<file path="src/rtl/keyboard_matrix_emu_if.sv">
`default_nettype none
// ============================================================================
// Module      : keyboard_matrix_emu_if
// Description : Host/scanner-facing signal bundle of the keyboard matrix
//               emulator. The master side is the host plus scanner, the
//               slave side is the emulator itself.
// Revision    : 1.0 - initial release
// ============================================================================
interface keyboard_matrix_emu_if #(
    parameter int SCAN_W     = 4,
    parameter int FIFO_DEPTH = 4
);
    localparam int CNT_W = $clog2(FIFO_DEPTH) + 1;

    logic [SCAN_W-1:0] key_scan_L;
    logic              key_valid;
    logic [SCAN_W-1:0] key_code;
    logic              key_shift;
    logic              key_ready;
    logic              kr1_L;
    logic              kr2_L;
    logic              key_active;
    logic [CNT_W-1:0]  fifo_count;

    modport master (
        output key_scan_L, key_valid, key_code, key_shift,
        input  key_ready, kr1_L, kr2_L, key_active, fifo_count
    );

    modport slave (
        input  key_scan_L, key_valid, key_code, key_shift,
        output key_ready, kr1_L, kr2_L, key_active, fifo_count
    );
endinterface
`default_nettype wire

</file>
<file path="src/rtl/keyboard_matrix_emu.sv">
`default_nettype none
// ============================================================================
// Module      : keyboard_matrix_emu
// Description : Keyboard-side emulation of the POKEY key matrix. Buffers key
//               events, holds each one for a number of full scan cycles and
//               answers the scanner on kr1_L / kr2_L combinationally.
// Revision    : 1.0 - initial release
// ============================================================================
module keyboard_matrix_emu #(
    parameter int SCAN_W     = 4,
    parameter int FIFO_DEPTH = 4,
    parameter int HOLD_SCANS = 3,
    parameter int GAP_SCANS  = 2,
    parameter int SHIFT_SCAN = 15
) (
    input  wire logic            o2,
    input  wire logic            rst_L,
    keyboard_matrix_emu_if.slave kb
);
    localparam int PTR_W  = $clog2(FIFO_DEPTH);
    localparam int CNT_W  = PTR_W + 1;
    localparam int HG_MAX = (HOLD_SCANS > GAP_SCANS) ? HOLD_SCANS : GAP_SCANS;
    localparam int SC_W   = $clog2(HG_MAX + 1);

    localparam logic [SCAN_W-1:0] C_SCAN_LAST = '1;
    localparam logic [SCAN_W-1:0] C_SHIFT     = SCAN_W'(SHIFT_SCAN);
    localparam logic [CNT_W-1:0]  C_FULL      = CNT_W'(FIFO_DEPTH);

    typedef enum logic [1:0] {
        S_IDLE    = 2'd0,
        S_PRESS   = 2'd1,
        S_RELEASE = 2'd2
    } state_t;

    state_t            state_q;
    logic [SCAN_W-1:0] cur_code_q;
    logic              cur_shift_q;
    logic [SC_W-1:0]   scan_cnt_q;
    logic              key_active_q;
    logic [SCAN_W-1:0] scan_prev_q;

    logic [SCAN_W:0]   mem_q [FIFO_DEPTH];
    logic [PTR_W-1:0]  wr_ptr_q;
    logic [PTR_W-1:0]  rd_ptr_q;
    logic [CNT_W-1:0]  count_q;
    logic [CNT_W-1:0]  count_d;

    logic [SCAN_W-1:0] w_scan_dec;
    logic              w_scan_evt;
    logic              w_full;
    logic              w_push;
    logic              w_pop;

    assign w_scan_dec = ~kb.key_scan_L;
    // One event per pass: the first cycle the scanner sits on its last position.
    assign w_scan_evt = (w_scan_dec == C_SCAN_LAST) && (scan_prev_q != C_SCAN_LAST);
    assign w_full     = (count_q == C_FULL);
    assign w_push     = kb.key_valid && !w_full;
    assign w_pop      = (state_q == S_IDLE) && (count_q != '0);

    assign kb.key_ready  = !w_full;
    assign kb.fifo_count = count_q;
    assign kb.key_active = key_active_q;
    // Return lines follow the scan lines with no delay so the scanner samples them on the same edge.
    assign kb.kr1_L = !((state_q == S_PRESS) && (w_scan_dec == cur_code_q));
    assign kb.kr2_L = !((state_q == S_PRESS) && cur_shift_q && (w_scan_dec == C_SHIFT));

    // Occupancy moves only when exactly one of push/pop happens.
    always_comb begin
        count_d = count_q;
        case ({w_push, w_pop})
            2'b10:   count_d = count_q + CNT_W'(1);
            2'b01:   count_d = count_q - CNT_W'(1);
            default: count_d = count_q;
        endcase
    end

    // Event storage; contents need no reset because occupancy gates every read.
    always_ff @(posedge o2) begin
        if (w_push) begin
            mem_q[wr_ptr_q] <= {kb.key_shift, kb.key_code};
        end
    end

    // FIFO pointers and count; pointers wrap naturally at the power-of-two depth.
    always_ff @(posedge o2 or negedge rst_L) begin
        if (!rst_L) begin
            wr_ptr_q <= '0;
            rd_ptr_q <= '0;
            count_q  <= '0;
        end else begin
            if (w_push) wr_ptr_q <= wr_ptr_q + PTR_W'(1);
            if (w_pop)  rd_ptr_q <= rd_ptr_q + PTR_W'(1);
            count_q <= count_d;
        end
    end

    // Remember the previous decoded scan to detect arrival at the last position.
    always_ff @(posedge o2 or negedge rst_L) begin
        if (!rst_L) begin
            scan_prev_q <= '0;
        end else begin
            scan_prev_q <= w_scan_dec;
        end
    end

    // Press/release sequencing. In PRESS the first scan event only closes the
    // partial scan seen on entry, so HOLD_SCANS+1 events end the hold.
    always_ff @(posedge o2 or negedge rst_L) begin
        if (!rst_L) begin
            state_q      <= S_IDLE;
            cur_code_q   <= '0;
            cur_shift_q  <= 1'b0;
            scan_cnt_q   <= '0;
            key_active_q <= 1'b0;
        end else begin
            case (state_q)
                S_IDLE: begin
                    if (w_pop) begin
                        cur_code_q   <= mem_q[rd_ptr_q][SCAN_W-1:0];
                        cur_shift_q  <= mem_q[rd_ptr_q][SCAN_W];
                        scan_cnt_q   <= '0;
                        key_active_q <= 1'b1;
                        state_q      <= S_PRESS;
                    end
                end
                S_PRESS: begin
                    if (w_scan_evt) begin
                        if (scan_cnt_q == SC_W'(HOLD_SCANS)) begin
                            scan_cnt_q   <= '0;
                            key_active_q <= 1'b0;
                            state_q      <= S_RELEASE;
                        end else begin
                            scan_cnt_q <= scan_cnt_q + SC_W'(1);
                        end
                    end
                end
                S_RELEASE: begin
                    if (w_scan_evt) begin
                        if (scan_cnt_q == SC_W'(GAP_SCANS - 1)) begin
                            scan_cnt_q <= '0;
                            state_q    <= S_IDLE;
                        end else begin
                            scan_cnt_q <= scan_cnt_q + SC_W'(1);
                        end
                    end
                end
                default: begin
                    scan_cnt_q   <= '0;
                    key_active_q <= 1'b0;
                    state_q      <= S_IDLE;
                end
            endcase
        end
    end
endmodule
`default_nettype wire
</file>
<file path="src/flat_wrapper.sv">
// flat-port wrapper written by rule: the top's interface ports become plain ports
module keyboard_matrix_emu_flat 
#(
    parameter int SCAN_W     = 4,
    parameter int FIFO_DEPTH = 4,
    parameter int HOLD_SCANS = 3,
    parameter int GAP_SCANS  = 2,
    parameter int SHIFT_SCAN = 15
)
  (o2, rst_L, kb_key_scan_L, kb_key_valid, kb_key_code, kb_key_shift, kb_key_ready, kb_kr1_L, kb_kr2_L, kb_key_active, kb_fifo_count);
  keyboard_matrix_emu_if #(.SCAN_W(SCAN_W), .FIFO_DEPTH(FIFO_DEPTH)) kb_i ();
  input  wire logic o2;
  input  wire logic rst_L;
  input wire logic [$bits(kb_i.key_scan_L)-1:0] kb_key_scan_L;
  input wire logic [$bits(kb_i.key_valid)-1:0] kb_key_valid;
  input wire logic [$bits(kb_i.key_code)-1:0] kb_key_code;
  input wire logic [$bits(kb_i.key_shift)-1:0] kb_key_shift;
  output wire logic [$bits(kb_i.key_ready)-1:0] kb_key_ready;
  output wire logic [$bits(kb_i.kr1_L)-1:0] kb_kr1_L;
  output wire logic [$bits(kb_i.kr2_L)-1:0] kb_kr2_L;
  output wire logic [$bits(kb_i.key_active)-1:0] kb_key_active;
  output wire logic [$bits(kb_i.fifo_count)-1:0] kb_fifo_count;
  assign kb_i.key_scan_L = kb_key_scan_L;
  assign kb_i.key_valid = kb_key_valid;
  assign kb_i.key_code = kb_key_code;
  assign kb_i.key_shift = kb_key_shift;
  assign kb_key_ready = kb_i.key_ready;
  assign kb_kr1_L = kb_i.kr1_L;
  assign kb_kr2_L = kb_i.kr2_L;
  assign kb_key_active = kb_i.key_active;
  assign kb_fifo_count = kb_i.fifo_count;
  keyboard_matrix_emu #(.SCAN_W(SCAN_W), .FIFO_DEPTH(FIFO_DEPTH), .HOLD_SCANS(HOLD_SCANS), .GAP_SCANS(GAP_SCANS), .SHIFT_SCAN(SHIFT_SCAN)) u_core (.o2(o2), .rst_L(rst_L), .kb(kb_i));
endmodule
</file>
<file path="config.mk">
export PLATFORM = asap7
export DESIGN_NAME = keyboard_matrix_emu_flat
export DESIGN_NICKNAME = d
export VERILOG_FILES = /design/src/rtl/keyboard_matrix_emu_if.sv /design/src/rtl/keyboard_matrix_emu.sv /design/src/flat_wrapper.sv
export SDC_FILE = /design/constraint.sdc
export NUM_CORES = 1
export LEC_CHECK = 0
export BUFFER_PORTS_ARGS = -buffer_cell BUFx4_ASAP7_75t_R
export CAP_MARGIN = 40
export CORE_UTILIZATION = 40
export CORNER = WC
export CTS_CLUSTER_DIAMETER = 8
export CTS_CLUSTER_SIZE = 12
export DETAILED_ROUTE_END_ITERATION = 7
export GPL_TIMING_DRIVEN = 0
export HOLD_SLACK_MARGIN = 8.0
export SKIP_CTS_REPAIR_TIMING = 1
export SYNTH_ARGS = -nofsm -noshare
export SYNTH_HDL_FRONTEND = slang
export SYNTH_SLANG_ARGS = --single-unit
</file>
<file path="constraint.sdc">
# times in ps, capacitances in fF
create_clock -name o2 -period 340 [get_ports o2]
set_input_delay 34 -clock o2 [delete_from_list [all_inputs] [get_ports o2]]
set_output_delay 34 -clock o2 [all_outputs]
set_load 0.5 [all_outputs]
</file>
<file path="asap7_excerpts/config.mk">
# From asap7/config.mk (excerpt)
# The design's config.mk overrides what is set with ?=.
export DONT_USE_CELLS          = *x1p*_ASAP7* *xp*_ASAP7*
export DONT_USE_CELLS          += SDF* ICG*
export MIN_ROUTING_LAYER       ?= M2
export MIN_CLK_ROUTING_LAYER   ?= M4
export MAX_ROUTING_LAYER       ?= M7
</file>
<file path="asap7_excerpts/tech.lef">
# From asap7/lef/asap7_tech_1x_201209.lef (excerpt)
LAYER M1
  TYPE ROUTING ;
  DIRECTION VERTICAL ;
  PITCH 0.036 ;
  WIDTH 0.018 ;
END M1
LAYER M2
  TYPE ROUTING ;
  DIRECTION HORIZONTAL ;
  WIDTH 0.018 ;
  PITCH 0.045 0.036 ;
END M2
LAYER M3
  TYPE ROUTING ;
  DIRECTION VERTICAL ;
  PITCH 0.036 ;
  WIDTH 0.018 ;
END M3
LAYER M4
  TYPE ROUTING ;
  DIRECTION HORIZONTAL ;
  PITCH 0.048 ;
  WIDTH 0.024 ;
END M4
LAYER M5
  TYPE ROUTING ;
  DIRECTION VERTICAL ;
  PITCH 0.048 ;
  WIDTH 0.024 ;
END M5
LAYER M6
  TYPE ROUTING ;
  DIRECTION HORIZONTAL ;
  PITCH 0.064 ;
  WIDTH 0.032 ;
END M6
LAYER M7
  TYPE ROUTING ;
  DIRECTION VERTICAL ;
  PITCH 0.064 ;
  WIDTH 0.032 ;
  TYPE ROUTING ;
  DIRECTION VERTICAL ;
END M7
# From asap7/lef/asap7sc7p5t_28_R_1x_220121a.lef (excerpt)
SITE asap7sc7p5t
  CLASS CORE ;
  SIZE 0.054 BY 0.270 ;
END asap7sc7p5t
</file>
<file path="asap7_excerpts/setRC.tcl">
# From asap7/setRC.tcl (excerpt)
# Resistance in kohm and capacitance in fF, per um of wire. Final timing uses extracted values instead.
set_layer_rc -layer M2 -resistance 4.62311E-02 -capacitance 1.84542E-01
set_layer_rc -layer M3 -resistance 3.63251E-02 -capacitance 1.53955E-01
set_layer_rc -layer M4 -resistance 2.03083E-02 -capacitance 1.89434E-01
set_layer_rc -layer M5 -resistance 1.93005E-02 -capacitance 1.71593E-01
set_layer_rc -layer M6 -resistance 1.18619E-02 -capacitance 1.76146E-01
set_layer_rc -layer M7 -resistance 1.25311E-02 -capacitance 1.47030E-01
set_wire_rc -signal -resistance 3.23151E-02 -capacitance 1.73323E-01
set_wire_rc -clock -resistance 5.13971E-02 -capacitance 1.44549E-01
</file>
<file path="asap7_excerpts/cells.lib">
/* Excerpt of the cell library that the flow read, with its values unchanged. Cells: for some kinds
   of gate, the type with the most total area after synthesis. Some cells of the worst setup path
   after synthesis are included. Delay tables are given for some arcs of that path. The other tables
   are samples, cut to their first index points. Units and nominal conditions, the same in each
   file, are given once. Everything else is left out. */
/* asap7/lib/NLDM/asap7sc7p5t_AO_RVT_SS_nldm_211120.lib.gz */
library (asap7sc7p5t_AO_RVT_SS_nldm_211120) {
  delay_model : table_lookup;
  capacitive_load_unit (1,ff);
  leakage_power_unit : "1pW";
  time_unit : "1ps";
  voltage_unit : "1V";
  nom_temperature : 100;
  nom_voltage : 0.63;
  operating_conditions (PVT_0P63V_100C) {
    process : 1;
    temperature : 100;
    voltage : 0.63;
  }
  cell (AO21x1_ASAP7_75t_R) {
    area : 0.08748;
    leakage_power () {
      value : 1595.57;
    }
    pin (Y) {
      direction : output;
      function : "(A1 * A2) + (B)";
    }
    pin (A1) {
      direction : input;
      capacitance : 0.514506;
      rise_capacitance : 0.514506;
      fall_capacitance : 0.50706;
    }
    pin (A2) {
      direction : input;
      capacitance : 0.528252;
      rise_capacitance : 0.528014;
      fall_capacitance : 0.528252;
    }
    pin (B) {
      direction : input;
      capacitance : 0.529141;
      rise_capacitance : 0.525341;
      fall_capacitance : 0.529141;
    }
  }
}
/* asap7/lib/NLDM/asap7sc7p5t_OA_RVT_SS_nldm_211120.lib.gz */
library (asap7sc7p5t_OA_RVT_SS_nldm_211120) {
  lu_table_template (delay_template_7x7_x1) {
    variable_1 : input_net_transition;
    variable_2 : total_output_net_capacitance;
  }
  cell (OA21x2_ASAP7_75t_R) {
    area : 0.10206;
    pin (Y) {
      direction : output;
      function : "(A1 * B) + (A2 * B)";
      timing () {
        related_pin : "A2";
        timing_sense : positive_unate;
        timing_type : combinational;
        cell_rise (delay_template_7x7_x1) {
          index_1 ("5, 10, 20, 40, 80, 160, 320");
          index_2 ("1.44, 2.88, 5.76, 11.52, 23.04, 46.08, 92.16");
          values ( \
            "29.5848, 35.3592, 45.4641, 64.3641, 101.466, 175.329, 322.85", \
            "31.1378, 36.9426, 47.0642, 66.0335, 103.02, 176.994, 324.393", \
            "34.4244, 40.1702, 50.2731, 69.1992, 106.305, 180.182, 327.698", \
            "40.7443, 46.4653, 56.5357, 75.4078, 112.544, 186.43, 333.962", \
            "50.5105, 56.3339, 66.6191, 85.5884, 122.577, 196.467, 344.012", \
            "64.0367, 69.9439, 80.5234, 99.415, 136.62, 210.302, 357.714", \
            "82.2653, 89.0499, 99.8085, 118.842, 156.047, 230.186, 377.94" \
          );
        }
      }
    }
    pin (A1) {
      direction : input;
      capacitance : 0.513005;
      rise_capacitance : 0.508331;
      fall_capacitance : 0.513005;
    }
    pin (A2) {
      direction : input;
      capacitance : 0.542924;
      rise_capacitance : 0.542924;
      fall_capacitance : 0.542145;
    }
    pin (B) {
      direction : input;
      capacitance : 0.531608;
      rise_capacitance : 0.531608;
      fall_capacitance : 0.525547;
    }
  }
}
/* asap7/lib/NLDM/asap7sc7p5t_SEQ_RVT_SS_nldm_220123.lib */
library (asap7sc7p5t_SEQ_RVT_SS_nldm_220123) {
  power_lut_template (passive_power_template_7x1) {
    variable_1 : input_transition_time;
  }
  cell (DFFASRHQNx1_ASAP7_75t_R) {
    area : 0.37908;
    leakage_power () {
      value : 4004.39;
    }
    pin (QN) {
      direction : output;
      function : "IQN";
    }
    pin (CLK) {
      direction : input;
      capacitance : 0.433982;
      rise_capacitance : 0.433982;
      fall_capacitance : 0.433396;
      internal_power () {
        when : "(!D * !RESETN * !SETN * !QN)";
        rise_power (passive_power_template_7x1) {
          index_1 ("5, 10");
          values ( \
            "0.212268, 0.210696" \
          );
        }
      }
    }
    pin (D) {
      direction : input;
      capacitance : 0.527811;
      rise_capacitance : 0.527811;
      fall_capacitance : 0.521693;
    }
    pin (RESETN) {
      direction : input;
      capacitance : 0.704025;
      rise_capacitance : 0.704025;
      fall_capacitance : 0.701066;
    }
    pin (SETN) {
      direction : input;
      capacitance : 1.02641;
      rise_capacitance : 1.02641;
      fall_capacitance : 1.0259;
    }
    ff (IQN,IQNN) {
      clear : "!SETN";
      clocked_on : "CLK";
      next_state : "!D";
      preset : "!RESETN";
    }
  }
}
/* asap7/lib/NLDM/asap7sc7p5t_SIMPLE_RVT_SS_nldm_211120.lib.gz */
library (asap7sc7p5t_SIMPLE_RVT_SS_nldm_211120) {
  lu_table_template (delay_template_7x7_x1) {
    variable_1 : input_net_transition;
    variable_2 : total_output_net_capacitance;
  }
  cell (AND3x1_ASAP7_75t_R) {
    area : 0.08748;
    leakage_power () {
      value : 1507.8;
    }
    pin (Y) {
      direction : output;
      function : "(A * B * C)";
    }
    pin (A) {
      direction : input;
      capacitance : 0.548668;
      rise_capacitance : 0.547046;
      fall_capacitance : 0.548668;
    }
    pin (B) {
      direction : input;
      capacitance : 0.511133;
      rise_capacitance : 0.511133;
      fall_capacitance : 0.501984;
    }
    pin (C) {
      direction : input;
      capacitance : 0.510343;
      rise_capacitance : 0.510343;
      fall_capacitance : 0.499426;
    }
  }
  cell (NAND2x1_ASAP7_75t_R) {
    area : 0.08748;
    leakage_power () {
      value : 1019.9;
    }
    pin (Y) {
      direction : output;
      function : "(!A) + (!B)";
      timing () {
        related_pin : "B";
        timing_sense : negative_unate;
        timing_type : combinational;
        cell_rise (delay_template_7x7_x1) {
          index_1 ("5, 10, 20, 40, 80, 160, 320");
          index_2 ("0.72, 1.44, 2.88, 5.76, 11.52, 23.04, 46.08");
          values ( \
            "12.3744, 17.2705, 26.6898, 45.2205, 82.0822, 155.694, 302.851", \
            "13.9611, 18.9133, 28.3629, 46.9443, 83.8282, 157.491, 304.64", \
            "17.548, 22.3197, 31.8669, 50.5575, 87.4359, 161.049, 308.168", \
            "23.1055, 29.3877, 39.2225, 57.8283, 94.6082, 168.332, 315.63", \
            "30.7731, 39.3122, 52.6255, 72.7843, 109.539, 182.741, 330.503", \
            "41.2719, 53.0757, 71.5333, 99.1841, 140.36, 213.306, 360.3", \
            "56.4957, 71.9807, 96.7436, 134.789, 192.036, 275.345, 422.132" \
          );
        }
      }
    }
    pin (A) {
      direction : input;
      capacitance : 0.924899;
      rise_capacitance : 0.924899;
      fall_capacitance : 0.89242;
    }
    pin (B) {
      direction : input;
      capacitance : 0.924444;
      rise_capacitance : 0.924352;
      fall_capacitance : 0.924444;
    }
  }
}
</file>
-- Use of the excerpt's cells after synthesis
- cells by type (library cell ; number ; total area (um2)):
    DFFASRHQNx1 ; 21 ; 7.961
    AO21x1 ; 24 ; 2.100
    AND3x1 ; 22 ; 1.925
    NAND2x1 ; 20 ; 1.750
    OA21x2 ; 9 ; 0.919
    types not in the excerpt (21) ; 120 ; 14.726
    total ; 216 ; 29.379

-- Slew, load and delay along the worst setup path after synthesis
OpenSTA, ideal clock, no wires.
- path kind: register to register
- clock arrival at the launching flip-flop: 0.0 ps
- arcs (library cell ; pins ; edge in and out ; input slew (ps) ; load capacitance (fF) ; arc delay (ps)):
    DFFASRHQNx1 ; CLK -> QN ; rise -> rise ; 0.0 ; 3.89 ; 103.0
    NAND2x1 ; B -> Y ; rise -> fall ; 75.7 ; 2.85 ; 39.2
    OA211x2 ; A2 -> Y ; fall -> fall ; 45.7 ; 2.09 ; 62.7
    BUFx3 ; A -> Y ; fall -> fall ; 27.8 ; 6.15 ; 42.5
    NAND2x1 ; B -> Y ; fall -> rise ; 27.8 ; 2.65 ; 33.2
    OA21x2 ; A2 -> Y ; rise -> rise ; 52.0 ; 0.52 ; 40.0
- arrival: 320.7 ps
- data required time: 311.6 ps
- slack: -9.1 ps

==> reports/qor.csv <==
stage,metric,value,unit
cells_and_area,drive_gt1_frac,0.399,
grt,grtUsageTotal,0.0557,
worst_setup_path,startpoint_type,flip-flop,
worst_setup_path,crit-reg2reg-launch,u_core.kb.fifo_count[1],
pwr,clockPowerShare,0.122,
floorplan,pin_count,19,
worst_setup_path,slowest_stage,DFFASRHQNx1,
synthesis,ys_warn_count,1,
synthesis,synthSimpleGateAreaFrac,0.191,
worst_setup_path,crit_required,306,ps
timing,slew_headroom,0.544,
floorplan,start_util,0.411,
drt,drt_drc_violations_left,0,
worst_setup_path,cp_slowest_stage_delay,106,ps
grt,grt_max_degree,22,
drt,via_count,2058,
pwr,vdd_drop_max,2.83,mV
pwr,p_leak,429,nW
floorplan,core_area,71.4,µm²
synthesis,yosysMostFrequentCell,INVx1,
status,violations,negative setup slack,
placement,place_congestion,0.518,
drt,dr.pass1.iters,2,
drt,wirelength,510,µm
pwr,p_per_area,13800,nW/µm²
synthesis,netlist.top_cell.by_area,DFFASRHQNx1,
pwr,power_frac_seq,0.404,
synthesis,ys.flop_type,DFFASRHQNx1,
worst_setup_path,crit_chain,"XOR2x2, OR5x1, BUFx4f",
worst_setup_path,crit_path_end_kind,primary output,
cells_and_area,finalNonFillerCells,365,
synthesis,synthCells,216,
worst_setup_path,r2r-end,u_core.kb.fifo_count[0],
drt,vias_per_cell,5.64,
timing,fin_ws,-33.9,ps
grt,grt_pass1_wl,794,µm
cts,clkSinkCount,41,
pwr,p_switching,0.000172,W
synthesis,synthArstFlopShare,0.512,
synthesis,synth_area,29.4,µm²
grt,grt-ovfl-total,0,
cts,cts-root-buf,BUFx2,
pwr,comb_power_share,0.474,
synthesis,seq_area_frac_synth,0.469,
floorplan,die_h,10.6,µm
synthesis,synth_xor_area_frac,0.0660,
floorplan,rows,31,
worst_setup_path,r2r_cells,5,
cts,cts_max_path_buffers,2,
synthesis,synth_comb_area_leader,simple AND/OR/NAND/NOR gates,
timing,worstMarginPinSlew,146,ps
timing,setup-violations-final,27,
timing,min_period,374,ps
cells_and_area,fin_nets,314,
placement,hpwl,360,µm
synthesis,synth_area_leaders,"DFFASRHQNx1, DFFHQNx1, AO21x1",
drt,drt_iter0_markers,41,
pwr,switching_share,0.321,
timing,maxSlewViolCount,0,
synthesis,yosysUniqueCellTypes,26,
worst_setup_path,arrival,340,ps
timing,fmax,2670,MHz
timing,fin_crit_sh,1.10,
timing,hold_violations,0,
synthesis,synth_seq_cells,41,
worst_setup_path,critPathLaunch,u_core.cur_code_q[2],
timing,rsz0062_at_grt,yes,
placement,dp.cells,316,
worst_setup_path,ff2ff_setup_slack,-16,ps
status,status,"complete, but fails checks",
cts,cts_max_level,2,
synthesis,synthTopCellsByCount,"INVx1, AO21x1, AND3x1",
grt,grt_pass1_vias,1715,
cells_and_area,fillerInstances,390,
hold_path,hold_path.class,in2reg,
pwr,fin_total_pwr,0.000537,W
drt,wl_per_cell,1.40,µm
synthesis,syn_avg_cell_area,0.136,µm²
worst_setup_path,crit_fanout,2,
cts,clkTransAtPathRegs,56,ps
placement,io_buffers,18,
pwr,p_int,0.000364,W
synthesis,yosysTopAreaCellShare,0.271,
cells_and_area,syn_to_final_growth,32.4,%
cts,clk_latency,81,ps
synthesis,synth_adder_area_share,0,
cts,cts_tree,done,
floorplan,chipWidth,10.6,µm
timing,hold_ws,15.8,ps
worst_setup_path,worstSetupPathType,reg2out,
drt,antenna_left,0,
worst_setup_path,cp-endpoint,kb_kr1_L,
synthesis,synth_compound_area_frac,0.188,
floorplan,die_area,112,µm²
cts,numCtsBuffers,5,
cells_and_area,num_antenna_cells,0,
job,drv_cap,0,
timing,skew,8.96,ps
## cell usage in the layout, fill, tap and decap left out, types with 9 or more instances in the layout
cell         instances
OA21x2               9
BUFx4               15
TIEHIx1             21
DFFASRHQNx1         21
BUFx2               45
AND3x1              21
AO21x1              24
NAND2x1             14
DFFHQNx1            20
INVx1               35
## power groups by stage
stage	Clock [W]	Combinational, W	Sequential (W)
global route	0.0000701	0.000269	0.000220
finish	0.0000655	0.000254	0.000217
global placement	0	0.000212	0.000227
floorplan	0	0.000180	0.000222
CTS	0.0000664	0.000213	0.000223
detailed placement	0	0.000213	0.000227
## registers in the layout, summed over array words and instances, names as in the netlist
name	count
u_core.state_q	2
u_core.cur_code_q	4
u_core.kb.fifo_count	3
u_core.wr_ptr_q	2
u_core.cur_shift_q	1
u_core.rd_ptr_q	2
u_core.kb.key_active	1
u_core.scan_cnt_q	2
u_core.scan_prev_q	4
u_core.mem_q	20
## cell type report
| class | count | area, µm² | area share |
|---|---|---|---|
| multi-input cells | 127 | 13.8 | 0.354 |
| repair buffers | 61 | 5.28 | 0.136 |
| tie cells | 21 | 0.919 | 0.0236 |
| plain buffers | 9 | 0.948 | 0.0244 |
| well taps | 62 | 1.81 | 0.0465 |
| flip-flops and latches | 41 | 13.8 | 0.355 |
| inverters | 36 | 1.59 | 0.0409 |
| clock buffers | 8 | 0.802 | 0.0206 |
## stage by stage
step / cell area, µm² / worst slack [ps] / util / setup TNS, ps
6_report: 38.9 / -33.9 / 0.545 / -292
5_1_grt: 38.9 / -49.7 / 0.545 / -647
4_1_cts: 34.8 / -107 / 0.488 / -1215
3_5_place_dp: 34.0 / -27.9 / 0.476 / -625
3_3_place_gp: 34.0 / -28.9 / 0.476 / -628
2_1_floorplan: 30.4 / -2.86 / - / -18.9
## kinds of logic after synthesis
logic type / Yosys count
simple gates: 63
compound gates: 52
buf+inv: 47
flops: 41
xor+xnor: 12
other cells: 1
## critical path, delay by kind of cell, from the launching register on
family	cells	cell delay (ps)
xor gates and xnor gates	1	48
buffers and inverters	1	31
DFF	1	106
and+or+nand+nor	1	75
## worst min path at each step
stage	cells past startpoint	from	slack [ps]	endpoint
2_1_floorplan	0	rst_L	6	u_core.cur_code_q[0]
3_3_place_gp	1	rst_L	53	u_core.wr_ptr_q[0]
3_5_place_dp	1	rst_L	54	u_core.wr_ptr_q[0]
4_1_cts	1	rst_L	-50	u_core.kb.fifo_count[2]
5_1_grt	3	kb_key_valid	11	u_core.wr_ptr_q[0]
6_report	3	kb_key_valid	16	u_core.wr_ptr_q[0]
## metal layers
layer  wire length [µm]  vias to the layer above  global-route usage
M1                    -                      860                   -
M2                  227                     1115               0.135
M3                  238                       69               0.100
M4                   33                       14              0.0215
M5                   11                        0              0.0163
M6                    0                        0                   0
M7                    0                        -                   0
No activity file was read; power rests on OpenSTA's default activity.
